$ cat src/rtl/byte_unstriping.sv
// byte_unstriping: receive-side un-striper. Takes one 4-lane symbol group per
// valid cycle, locks onto the first group whose lane0 is the COM symbol, holds
// up to two groups and replays them as one byte per clock, lane0 first.
module byte_unstriping #(
    parameter int                 DATA_W  = 8,
    parameter logic [DATA_W-1:0]  COM_SYM = 8'hBC
) (
    input  logic              clk,
    input  logic              rst,
    input  logic              enb,
    input  logic [DATA_W-1:0] rx_lane0,
    input  logic [DATA_W-1:0] rx_lane1,
    input  logic [DATA_W-1:0] rx_lane2,
    input  logic [DATA_W-1:0] rx_lane3,
    input  logic              lanes_valid,
    output logic              in_ready,
    output logic [DATA_W-1:0] rx_Data,
    output logic              rx_Valid,
    output logic              aligned,
    output logic              overflow
);

    typedef enum logic [0:0] {
        ST_ALIGN  = 1'b0,
        ST_LOCKED = 1'b1
    } state_t;

    state_t                         state_q, state_d;
    logic [1:0][3:0][DATA_W-1:0]    buf_q, buf_d;
    logic [1:0]                     count_q, count_d;
    logic                           wr_ptr_q, wr_ptr_d;
    logic                           rd_ptr_q, rd_ptr_d;
    logic [1:0]                     idx_q, idx_d;
    logic                           in_ready_q, in_ready_d;
    logic [DATA_W-1:0]              data_q, data_d;
    logic                           valid_q, valid_d;
    logic                           aligned_q, aligned_d;
    logic                           ovf_q, ovf_d;

    logic                           accept_s;
    logic                           capture_s;
    logic                           pop_s;
    logic                           last_pop_s;
    logic                           drop_s;

    // While hunting for alignment only a COM-led group is taken; once locked, all are.
    assign accept_s   = (state_q == ST_LOCKED) || (rx_lane0 == COM_SYM);
    assign capture_s  = enb && lanes_valid && in_ready_q && accept_s;
    assign pop_s      = enb && (count_q != 2'd0);
    assign last_pop_s = pop_s && (idx_q == 2'd3);
    // A full buffer drops the group even if a slot frees on this same edge.
    assign drop_s     = enb && lanes_valid && !in_ready_q && (state_q == ST_LOCKED);

    // Next-state logic: buffer write, serialiser read, occupancy and alignment FSM.
    always_comb begin
        state_d    = state_q;
        buf_d      = buf_q;
        count_d    = count_q;
        wr_ptr_d   = wr_ptr_q;
        rd_ptr_d   = rd_ptr_q;
        idx_d      = idx_q;
        data_d     = data_q;
        valid_d    = 1'b0;
        aligned_d  = aligned_q;
        ovf_d      = ovf_q;

        if (capture_s) begin
            buf_d[wr_ptr_q] = {rx_lane3, rx_lane2, rx_lane1, rx_lane0};
            wr_ptr_d        = ~wr_ptr_q;
        end else begin
            wr_ptr_d        = wr_ptr_q;
        end

        if (pop_s) begin
            data_d  = buf_q[rd_ptr_q][idx_q];
            valid_d = 1'b1;
            idx_d   = idx_q + 2'd1;
        end else begin
            data_d  = data_q;
            valid_d = 1'b0;
        end

        if (last_pop_s) begin
            rd_ptr_d = ~rd_ptr_q;
        end else begin
            rd_ptr_d = rd_ptr_q;
        end

        count_d    = count_q + {1'b0, capture_s} - {1'b0, last_pop_s};
        in_ready_d = (count_d != 2'd2);

        if (drop_s) begin
            ovf_d = 1'b1;
        end else begin
            ovf_d = ovf_q;
        end

        case (state_q)
            ST_ALIGN: begin
                if (capture_s) begin
                    state_d   = ST_LOCKED;
                    aligned_d = 1'b1;
                end else begin
                    state_d   = ST_ALIGN;
                end
            end
            ST_LOCKED: begin
                state_d = ST_LOCKED;
            end
            default: begin
                state_d   = ST_ALIGN;
                aligned_d = 1'b0;
            end
        endcase
    end

    // State and output registers; reset drops any buffered bytes and forces re-alignment.
    always_ff @(posedge clk or posedge rst) begin
        if (rst) begin
            state_q    <= ST_ALIGN;
            buf_q      <= '0;
            count_q    <= 2'd0;
            wr_ptr_q   <= 1'b0;
            rd_ptr_q   <= 1'b0;
            idx_q      <= 2'd0;
            in_ready_q <= 1'b1;
            data_q     <= '0;
            valid_q    <= 1'b0;
            aligned_q  <= 1'b0;
            ovf_q      <= 1'b0;
        end else begin
            state_q    <= state_d;
            buf_q      <= buf_d;
            count_q    <= count_d;
            wr_ptr_q   <= wr_ptr_d;
            rd_ptr_q   <= rd_ptr_d;
            idx_q      <= idx_d;
            in_ready_q <= in_ready_d;
            data_q     <= data_d;
            valid_q    <= valid_d;
            aligned_q  <= aligned_d;
            ovf_q      <= ovf_d;
        end
    end

    assign in_ready = in_ready_q;
    assign rx_Data  = data_q;
    assign rx_Valid = valid_q;
    assign aligned  = aligned_q;
    assign overflow = ovf_q;

endmodule

$ cat config.mk
export PLATFORM = asap7
export DESIGN_NAME = byte_unstriping
export DESIGN_NICKNAME = d
export VERILOG_FILES = /design/src/rtl/byte_unstriping.sv
export SDC_FILE = /design/constraint.sdc
export NUM_CORES = 1
export LEC_CHECK = 0
export ABC_CLOCK_PERIOD_IN_PS = 370
export BUFFER_PORTS_ARGS = -buffer_cell BUFx3_ASAP7_75t_R
export CORE_MARGIN = 1
export CORE_UTILIZATION = 59
export CORNER = BC
export DETAILED_ROUTE_END_ITERATION = 10
export PLACE_DENSITY = 0.8
export SETUP_SLACK_MARGIN = 40.0
export SLEW_MARGIN = 20
export SYNTH_ARGS = -nofsm -noshare
export SYNTH_HDL_FRONTEND = slang
export SYNTH_SLANG_ARGS = --single-unit
$ cat constraint.sdc
# times in ps, capacitances in fF
create_clock -name clk -period 370 [get_ports clk]
set_input_delay 92.5 -clock clk [delete_from_list [all_inputs] [get_ports clk]]
set_output_delay 92.5 -clock clk [all_outputs]
set_load 1 [all_outputs]
# After elaboration in Yosys (flattened, before gate mapping)
# Cells that the tools add are included.
# classes
magnitude_cmp	4
n_mux	10
n_reduce_logical	12
n_addsub	3
eq_ne	3
n_bitwise	3
# op_table
op	count
32-bit two-way mux	3
64-bit bitwise mux	1
32-bit demux with 1-bit select	1
8-bit binary-select mux with 2-bit select	1
8-bit equality test (second input constant)	1
1-bit logical AND	8
8-bit two-way mux	1
1-bit by 2-bit < comparator with 1-bit output (second input constant)	2
2-bit by 3-bit < comparator with 1-bit output (second input constant)	1
1-bit NOT	3
2-bit by 1-bit adder with 2-bit output	1
2-bit by 1-bit adder with 2-bit output (second input constant)	1
2-bit equality test (second input constant)	1
1-bit two-way mux	2
2-bit inequality test (second input constant)	1
1-bit one-hot mux with 2 select lines	1
2-bit AND reduction	1
2-bit nonzero test	1
2-bit by 1-bit subtractor with 2-bit output	1
1-bit greater-or-equal comparator (second input constant)	1
1-bit zero test	1
1-bit logical OR	1
# totals
elab_cells	53
register_bits	83
in_bits	36

# Depth between registers and ports, before layout
# Gate-level depths: netlist of run 1.
# depth
depth_word	6
ltp_mapped	7
ltp_nobuf	5

# Worst setup path after synthesis of run 1
# OpenSTA, ideal clock, no wires.
# synth_timing
path_type	input to register
startpoint	input rx_lane0[0]
endpoint	register buf_q[39] (netlist name)
setup_slack_ps	124.5
stages	7
path_buffers	2
t_arrival_ps	230.9
cell_sequence	OR2x2 OR5x1 AO211x2 BUFx12f BUFx12f NAND2x1 OA21x2
# synth_via
elab_chain_cells	3
# synth_lines
element	line	rtl
start: declaration	11	input logic [DATA_W-1:0] rx_lane0,
8-bit equality test	47	assign accept_s = (state_q == ST_LOCKED) || (rx_lane0 == COM_SYM);
1-bit logical OR	47	
1-bit logical AND	48	assign capture_s = enb && lanes_valid && in_ready_q && accept_s;
end signal: assignment	133	buf_q <= buf_d;
end: declaration	29	logic [1:0][3:0][DATA_W-1:0] buf_q, buf_d;
# No other way between the ends.
# A chain may end at the register's enable or synchronous reset.

# Worst setup path after layout of run 1
# layout_timing
startpoint	input rx_lane0[0]
endpoint	register buf_q[56] (netlist name)
# The elaborated chain is that of the path after synthesis.

==> results of run 1 <==
## per-stage QoR
step	power, mW	setup WS (ps)
2_1_floorplan	1.48	59.7
3_3_place_gp	1.55	67.3
5_1_grt	1.77	109
6_report	1.71	108
3_5_place_dp	1.56	65.0
4_1_cts	1.71	114
## worst max path at each step
| stage | endpoint |
|---|---|
| 3_3_place_gp | buf_q[46] |
| 6_report | buf_q[56] |
| 3_5_place_dp | buf_q[39] |
| 2_1_floorplan | in_ready |
| 4_1_cts | buf_q[38] |
| 5_1_grt | buf_q[57] |
## kinds of logic after synthesis
kind of cell / after synthesis
XOR/XNOR: 6
other: 1
AO/OA/AOI/OAI: 128
flip-flops: 83
buffers and inverters: 63
AND/OR/NAND/NOR: 127
## cell type report
type | count | area (um2) | area share
inverter | 37 | 1.63 | 0.0230
tap | 74 | 2.16 | 0.0304
sequential | 83 | 31.5 | 0.443
clock buffer | 12 | 1.08 | 0.0152
timing repair buffer | 54 | 4.96 | 0.0698
multi-input combinational | 261 | 26.1 | 0.368
tie | 83 | 3.63 | 0.0511
## registers in the layout, summed over array words and instances (netlist names)
| register | flops |
|---|---|
| overflow | 1 |
| rx_Valid | 1 |
| state_q | 1 |
| wr_ptr_q | 1 |
| count_q | 2 |
| buf_q | 64 |
| aligned | 1 |
| rd_ptr_q | 1 |
| rx_Data | 8 |
| in_ready | 1 |
| idx_q | 2 |
## placed cells by master (no fill, tap or decap), drive strengths merged, types with 6 or more instances in the layout
| cell type | instances |
|---|---|
| DFFASRHQN | 83 |
| AND2 | 9 |
| TIEHI | 83 |
| INV | 37 |
| OAI21 | 9 |
| OA211 | 17 |
| AO221 | 8 |
| AOI21 | 7 |
| XNOR2 | 6 |
| BUF | 66 |
| NOR2 | 9 |
| OA21 | 66 |
| AO21 | 18 |
| NAND2 | 90 |
| OR2 | 11 |
## metal layers
layer	wire (um)	global-route usage
M5	31	0.0312
M4	103	0.0185
M2	401	0.221
M6	0	0
M3	564	0.188
M7	0	0
## power by group through the flow
stage          clock network [mW]  logic (mW)  registers [mW]
3_3_place_gp                    0       0.800           0.747
5_1_grt                     0.174       0.851           0.747
3_5_place_dp                    0       0.810           0.749
2_1_floorplan                   0       0.748           0.729
4_1_cts                     0.164       0.812           0.737
6_report                    0.163       0.812           0.738
==> impl_metrics.json, run 1 <==
{
  "outcome": "complete, no violations",
  "yosys_most_used_dff": "DFFASRHQNx1",
  "crit_path_end_kind": "register",
  "worst_ir_drop_vdd_uv": 7160,
  "cts_inserted_buffers": 9,
  "synth_cell_types": 24,
  "fin_util": 0.693,
  "timing.final.crit_share": 0.709,
  "r2r_end": "rx_Data[6]",
  "gp_congestion": 0.542,
  "diodes": 0,
  "grt_pass1_vias": 3701,
  "ys_top_cells_by_count": "NAND2x1, DFFASRHQNx1, OA21x2, INVx1, AO21x1",
  "holdPathStages": 1,
  "fin_nets": 565,
  "p_leak_nw": 34.5,
  "tritoncts": "built",
  "n_fill_cell": 557,
  "rsz0062_at_grt": "false",
  "rrSetupSlack_ps": 139,
  "fp-row-count": 37,
  "finalCriticalPeriod_ps": 262,
  "hold_path.class": "register to register",
  "setup_tns_ps": 0,
  "core_area_um2": 102,
  "required_ps": 402,
  "cts.repair.resized": 0,
  "dieArea_um2": 152,
  "synth_compound_area_frac": 0.223,
  "path_cells": "BUFx3 > OR2x2 > OR5x1 > AO211x2 > BUFx6f > NAND2x1 > OA21x2",
  "swShare": 0.350,
  "startpoint_type": "primary input",
  "syn_inst": 408,
  "portBuffers": 47,
  "p_switching_mw": 0.599,
  "finalHoldWorstSlack_ps": 37.5,
  "p_comb_frac": 0.474,
  "cts_setup_buffers": 0,
  "worst_slew_pin_slew_ps": 146,
  "hpwl_um": 790,
  "timing.critical_path.from": "rx_lane0[0]",
  "yosys_register_bits": 83,
  "dpl_cell_area_um2": 70.0,
  "grt_pass1_wl_mm": 1.81,
  "vias": 4077,
  "dp.cells": 592,
  "yosys_warnings": 1,
  "die_w_um": 12.3,
  "setup_viol": 0,
  "p_per_area_mw_per_mm2": 24100,
  "synthTopCellsByArea": "DFFASRHQNx1, NAND2x1, OA21x2",
  "drtIter0Drc": 141,
  "cap_violations": 0,
  "synth-simple-area-share": 0.178,
  "overflow": 0,
  "synth.most_common_cell": "NAND2x1",
  "hold_viol": 0,
  "path_delay_family": "simple AND/OR/NAND/NOR gates",
  "worstRegToRegCells": 6,
  "cts.path.max_buffers": 2,
  "cts_hold_buf": 0,
  "drcViolationCount": 0,
  "relSlewSlack": 0.543,
  "stdcell_count": 604,
  "ant_nets": 0,
  "finClkSkew_ps": 4.49,
  "clk_latency_ps": 47,
  "max_freq_mhz": 3810,
  "ios": 48,
  "crit_path_max_incr_delay_ps": 48,
  "synth-xor-area-share": 0.0153,
  "clock-root-buffer": "BUFx2",
  "hp-start": "overflow",
  "stdcell_area_um2": 71.0,
  "totalWireLength_mm": 1.10,
  "grt_max_degree": 43,
  "worst-path-buf-inv": 2,
  "die_y_um": 12.3,
  "intPower_mw": 1.11,
  "cp.arrival_ps": 295,
  "wl_per_cell_um": 1.82,
  "clkPwrFrac": 0.095,
  "grtUsageTotal": 0.0932,
  "synth_top_area_frac": 0.501,
  "vias_per_cell": 6.75,
  "layout-drive-gt1-share": 0.336,
  "syn_area_per_cell_um2": 0.154,
  "cp_num_cells": 7,
  "whs_endpoint": "overflow",
  "netlist_area_um2": 62.8,
  "cts-htree-levels": 3,
  "start_util": 0.612,
  "yosysSeqAreaShare": 0.501,
  "drv_slew": 0,
  "synthArstFlopShare": 1.00,
  "crit_slowest_cell": "AO211x2",
  "regToRegStartpoint": "idx_q[0]",
  "seq_power_share": 0.431,
  "path_clk_slew_ps": 25,
  "crit_type": "primary input to register",
  "synth-adder-area-share": 0,
  "cp_max_fo": 24,
  "synth_top_area_cell": "DFFASRHQNx1",
  "synthToLayoutAreaGrowth_pct": 13.2,
  "cts.sinks": 83,
  "synth_comb_area_leader": "compound AO/OA/AOI/OAI gates",
  "dr.pass1.iters": 3
}
(Power assumes the default switching activity.)
==> run 2, diff against run 1 <==
--- a/config.mk
+++ b/config.mk
@@ -5,13 +5,13 @@
 export SDC_FILE = /design/constraint.sdc
 export NUM_CORES = 1
 export LEC_CHECK = 0
-export ABC_CLOCK_PERIOD_IN_PS = 370
+export ABC_CLOCK_PERIOD_IN_PS = 240
 export BUFFER_PORTS_ARGS = -buffer_cell BUFx3_ASAP7_75t_R
 export CORE_MARGIN = 1
-export CORE_UTILIZATION = 59
+export CORE_UTILIZATION = 54
 export CORNER = BC
 export DETAILED_ROUTE_END_ITERATION = 10
-export PLACE_DENSITY = 0.8
+export PLACE_DENSITY = 0.77
 export SETUP_SLACK_MARGIN = 40.0
 export SLEW_MARGIN = 20
 export SYNTH_ARGS = -nofsm -noshare
==> constraint.sdc (replaced) <==
# times in ps, capacitances in fF
create_clock -name clk -period 240 [get_ports clk]
set_input_delay 60 -clock clk [delete_from_list [all_inputs] [get_ports clk]]
set_output_delay 60 -clock clk [all_outputs]
set_load 1 [all_outputs]
==> run 2 against run 1 <==
Compared with the run above:
- routed wire length shrank 0.55%
- worst hold slack lost 13 ps
- highest routed layer unchanged
- utilization shrank 5.0 points
- register-to-register slack lost 81 ps
- flip-flop and latch count is the same
- non-clock buffer count grew 8
- cell count grew 2.6%
- clock power grew 130%
- clock skew shrank 1.4 ps
- critical path depth is the same
- largest power group unchanged
- largest cell class unchanged
- combinational power grew 56%
==> impl_metrics.json, run 2 (same netlist as run 1, synthesis figures left out) <==
{
  "outcome": "complete, no violations",
  "dr_wl_m4_um": 104,
  "cp_max_fo": 30,
  "cts_hold_buf": 0,
  "path_cells": "BUFx3 > OR2x2 > OR5x1 > AO211x2 > BUFx6f > NAND2x1 > OA21x2",
  "cts-htree-levels": 3,
  "setup_ws_ps": 44.6,
  "gp_congestion": 0.537,
  "layout_common_cells": "NAND2x1, DFFASRHQNx1, TIEHIx1",
  "fin_nets": 573,
  "startpoint_type": "primary input",
  "hold_path.class": "primary input to register",
  "crit_path_max_incr_delay_ps": 43,
  "stdcell_count": 620,
  "start_util": 0.555,
  "p_per_area_mw_per_mm2": 38100,
  "overflow": 0,
  "mostFrequentLayoutCell": "NAND2x1",
  "tritoncts": "built",
  "grt_pass1_wl_mm": 1.81,
  "hold_viol": 0,
  "layout-drive-gt1-share": 0.351,
  "setup_tns_ps": 0,
  "die_y_um": 12.8,
  "path_clk_slew_ps": 19,
  "dpl_cell_area_um2": 70.8,
  "grt_pass1_vias": 3854,
  "path_delay_family": "simple AND/OR/NAND/NOR gates",
  "finClkSkew_ps": 3.05,
  "ant_nets": 0,
  "rsz0062_at_grt": "false",
  "cp.arrival_ps": 228,
  "crit_path_end_kind": "register",
  "drtIter0Drc": 111,
  "die_w_um": 12.8,
  "wl_per_cell_um": 1.76,
  "timing.final.crit_share": 0.814,
  "ios": 48,
  "vias": 4037,
  "drcViolationCount": 0,
  "drv_slew": 0,
  "grtUsageTotal": 0.0847,
  "cts_setup_buffers": 0,
  "fp-row-count": 39,
  "cts.path.max_buffers": 2,
  "dr.pass1.iters": 3,
  "clk_latency_ps": 47,
  "portBuffers": 47,
  "finalCriticalPeriod_ps": 195,
  "dr_wl_m3_um": 540,
  "vias_per_cell": 6.51,
  "totalWireLength_mm": 1.09,
  "crit_type": "primary input to register",
  "synthToLayoutAreaGrowth_pct": 16.0,
  "worst_ir_drop_vdd_uv": 13100,
  "cts.sinks": 83,
  "cap_violations": 0,
  "p_leak_nw": 36.1,
  "stdcell_area_um2": 72.8,
  "dieArea_um2": 163,
  "relSlewSlack": 0.713,
  "crit_slowest_cell": "OR5x1",
  "largest_register_ffs": 64,
  "required_ps": 273,
  "worst_slew_pin_slew_ps": 92.0,
  "cts_inserted_buffers": 9,
  "largest_register": "buf_q",
  "core_area_um2": 113,
  "wl_m2_um": 415,
  "max_freq_mhz": 5120,
  "dp_slack_ps": 10.2,
  "setup_viol": 0,
  "worst-path-buf-inv": 2,
  "cts.repair.resized": 0,
  "diodes": 0,
  "hpwl_um": 790,
  "grt_max_degree": 31,
  "dp.cells": 604,
  "clock-root-buffer": "BUFx4"
}
[run 2: cell count changes in the layout (fill, tap and decap cells not counted), sizes merged]
cell  delta
BUF     +12
[run 2: worst register-to-register path, stage by stage, from the launching register on]
cell and delay (ps):
DFFASRHQNx1 60, NOR2x1 35, AND2x2 30, XNOR2x2 27, XNOR2x2 20
[run 2: per-layer routing]
layer / part of all wire / GRT usage / vias to the layer above
M3: 0.49 / 0.166 / 242
M1: - / - / 1516
M4: 0.095 / 0.0265 / 36
M6: 0 / 0 / 0
M5: 0.031 / 0.0256 / 0
M2: 0.38 / 0.200 / 2243
M7: 0 / 0 / -
[run 2: area by class of cell]
type / count / area (um2)
Fill cell: 621 / 40.4
Sequential cell: 83 / 31.5
Multi-Input combinational cell: 261 / 26.1
Timing Repair Buffer: 62 / 5.72
Tie cell: 83 / 3.63
Tap cell: 78 / 2.27
Clock buffer: 16 / 1.95
Inverter: 37 / 1.63
[run 2: worst paths after layout]
path                            slack [ps]    endpoint        start  cells past startpoint
worst max register to register          58  count_q[0]     idx_q[1]                      4
max in group asynchronous              155   buf_q[52]          rst                      3
worst min register to register          38    overflow     overflow                      1
worst max-delay path                    45   buf_q[50]  rx_lane0[0]                      7
worst min-delay path                    25   buf_q[44]  rx_lane1[4]                      2
min in group asynchronous               27   buf_q[37]          rst                      2
[run 2: metrics by stage]
step           utilization  hold slack [ps]  total power, mW
2_1_floorplan            -             35.9             2.27
3_3_place_gp         0.626             37.6             2.41
3_5_place_dp         0.626             37.9             2.42
4_1_cts              0.643             23.9             2.78
5_1_grt              0.643             21.8             2.87
6_report             0.643             24.6             2.77
[run 2: report_power, final]
part	switching, mW	internal (mW)
clock network	0.169	0.198
logic	0.548	0.726
registers	0.217	0.916
==> run 3, diff against run 2 <==
--- a/config.mk
+++ b/config.mk
@@ -5,13 +5,14 @@
 export SDC_FILE = /design/constraint.sdc
 export NUM_CORES = 1
 export LEC_CHECK = 0
-export ABC_CLOCK_PERIOD_IN_PS = 240
+export ABC_AREA = 1
+export ABC_CLOCK_PERIOD_IN_PS = 180
 export BUFFER_PORTS_ARGS = -buffer_cell BUFx3_ASAP7_75t_R
 export CORE_MARGIN = 1
-export CORE_UTILIZATION = 54
+export CORE_UTILIZATION = 59
 export CORNER = BC
 export DETAILED_ROUTE_END_ITERATION = 10
-export PLACE_DENSITY = 0.77
+export PLACE_DENSITY = 0.8
 export SETUP_SLACK_MARGIN = 40.0
 export SLEW_MARGIN = 20
 export SYNTH_ARGS = -nofsm -noshare
==> constraint.sdc (replaced) <==
# times in ps, capacitances in fF
create_clock -name clk -period 180 [get_ports clk]
set_input_delay 45 -clock clk [delete_from_list [all_inputs] [get_ports clk]]
set_output_delay 45 -clock clk [all_outputs]
set_load 1 [all_outputs]
==> run 3 against run 2 <==
Compared with the run above:
- the flow now finishes with violations (negative setup slack)
- register-to-register slack got worse by 61 ps
- area after synthesis down 1.5%
- utilization rose by 14 points
- worst setup slack got worse by 48 ps
- global-route usage up 2.2 points
- cell count up 12%
- non-clock buffer count is 58 higher
- via count grew 14%
- cell area up 10%
- die area shrank 8.3%
- critical path depth grew 1
==> impl_metrics.json, run 3 <==
{
  "vias_per_cell": 6.65,
  "synthTopCellsByArea": "DFFASRHQNx1, AO21x1, NAND2x1",
  "p_total_mw": 3.87,
  "finClkSkew_ps": 4.49,
  "violations": "negative setup slack",
  "worstRegToRegCells": 8,
  "vias": 4613,
  "outcome": "finished with violations",
  "crit_type": "register to register",
  "clock-root-buffer": "BUFx2",
  "portBuffers": 47,
  "cts.sinks": 83,
  "worst_ir_drop_vdd_uv": 19600,
  "regToRegStartpoint": "in_ready",
  "cts-htree-levels": 3,
  "ys_top_cells_by_count": "DFFASRHQNx1, AO21x1, INVx1, NAND2x1, OA21x2",
  "clk_latency_ps": 48,
  "grt_pass1_wl_mm": 2.07,
  "rrSetupSlack_ps": -3,
  "hold_path.class": "primary input to asynchronous set/reset pin",
  "mostFrequentLayoutCell": "BUFx3",
  "layout-drive-gt1-share": 0.355,
  "finalCriticalPeriod_ps": 183,
  "synthToLayoutAreaGrowth_pct": 29.6,
  "setup_viol": 7,
  "grtUsageTotal": 0.107,
  "syn_area_per_cell_um2": 0.145,
  "ios": 48,
  "dr.pass1.iters": 4,
  "max_freq_mhz": 5460,
  "ant_nets": 0,
  "die_y_um": 12.2,
  "synth_cell_types": 28,
  "relSlewSlack": 0.754,
  "drtIter0Drc": 119,
  "drcViolationCount": 0,
  "path_delay_family": "simple AND/OR/NAND/NOR gates",
  "cts_hold_buf": 0,
  "crit_path_end_kind": "register",
  "grt_pass1_vias": 4282,
  "yosys_warnings": 1,
  "synthArstFlopShare": 1.00,
  "hpwl_um": 914,
  "overflow": 0,
  "netlist_area_um2": 61.8,
  "synth_top_area_frac": 0.509,
  "cp.arrival_ps": 217,
  "cts.path.max_buffers": 2,
  "hold_viol": 0,
  "startpoint_type": "register",
  "fin_nets": 651,
  "cp_max_fo": 16,
  "totalWireLength_mm": 1.30,
  "fp-row-count": 37,
  "required_ps": 214,
  "path_clk_slew_ps": 29,
  "cap_violations": 0,
  "worst_slew_pin_slew_ps": 78.8,
  "tritoncts": "built",
  "crit_slowest_cell": "DFFASRHQNx1",
  "stdcell_area_um2": 80.1,
  "timing.final.crit_share": 1.02,
  "yosys_register_bits": 83,
  "synth.most_common_cell": "DFFASRHQNx1",
  "drv_slew": 0,
  "cts_inserted_buffers": 9,
  "start_util": 0.606,
  "setup_ws_ps": -3.05,
  "wl_per_cell_um": 1.87,
  "dieArea_um2": 150,
  "dp_slack_ps": -14.6,
  "rsz0062_at_grt": "true",
  "core_area_um2": 102,
  "finalHoldWorstSlack_ps": 4.56,
  "diodes": 0,
  "crit_path_max_incr_delay_ps": 49,
  "yosysSeqAreaShare": 0.509,
  "die_w_um": 12.2,
  "synth_top_area_cell": "DFFASRHQNx1",
  "syn_inst": 427,
  "yosys_most_used_dff": "DFFASRHQNx1",
  "p_leak_nw": 41.7,
  "grt_max_degree": 25,
  "p_per_area_mw_per_mm2": 48300,
  "r2r_end": "buf_q[17]",
  "gp_congestion": 0.556,
  "worst-path-buf-inv": 3,
  "dpl_cell_area_um2": 74.2,
  "largest_register": "buf_q",
  "path_cells": "INVx2 > AND3x4 > INVx4 > NOR2x2 > NAND2x2 > BUFx6f > NAND2x1 > OA21x2",
  "layout_common_cells": "BUFx3, DFFASRHQNx1, TIEHIx1",
  "largest_register_ffs": 64
}
run 3: area by class of cell:
| class | instances | area, um2 |
|---|---|---|
| well taps | 74 | 2.16 |
| clock buffers | 16 | 1.69 |
| flip-flops and latches | 83 | 31.5 |
| multi-input cells | 260 | 26.1 |
| inverters | 58 | 2.89 |
| repair buffers | 120 | 12.1 |
| fillers | 479 | 21.9 |
| tie cells | 83 | 3.63 |
run 3: cell families (layout without fill, tap and decap cells):
family,count (synthesis),in the layout,synth area share
AOI/OAI and AO/OA,147,147,0.240
and+or+nand+nor,108,108,0.162
DFF,83,83,0.509
buffers and inverters,83,194,0.0750
xor gates and xnor gates,5,5,0.0130
other,1,83,0.000708
run 3: routing by layer:
metal | share of wire | wire length, um | GRT usage | vias to the layer above
M4 | 0.13 | 166 | 0.0265 | 31
M3 | 0.52 | 672 | 0.220 | 367
M6 | 0 | 0 | 0 | 0
M1 | - | - | - | 1699
M7 | 0 | 0 | 0 | -
M2 | 0.33 | 430 | 0.252 | 2516
M5 | 0.023 | 30 | 0.0265 | 0
run 3: worst max-delay path by stage:
stage                 from         end  slack, ps  depth (start not counted)
2_1_floorplan   count_q[0]  count_q[1]        -11                          8
3_3_place_gp   rx_lane0[0]   buf_q[50]        -10                          9
3_5_place_dp   rx_lane0[0]   buf_q[31]        -15                          9
4_1_cts           in_ready   buf_q[26]          2                          8
5_1_grt           in_ready   buf_q[21]         -6                          8
6_report          in_ready   buf_q[17]         -3                          8
run 3: metrics by stage:
step / util / std cells / TNS [ps]
global route: 0.786 / 694 / -170
global placement: 0.728 / 649 / -444
floorplan: - / 509 / -127
finish: 0.786 / 694 / -10.9
CTS: 0.769 / 685 / 0
detailed placement: 0.728 / 649 / -549
run 3: timing repair:
item,in CTS,in global routing
setup buffers,18,7
gates cloned,2,2
endpoints found under the setup margin,92,92
hold endpoints to repair,0,0
pin swaps,12,10
gates resized for setup,24,23
run 3: power by group:
part           leakage, nW  internal, mW  total [mW]  switching, mW
Combinational         30.5          1.11        2.02          0.912
Sequential            9.95          1.18        1.41          0.223
Clock                 1.28         0.212       0.440          0.228
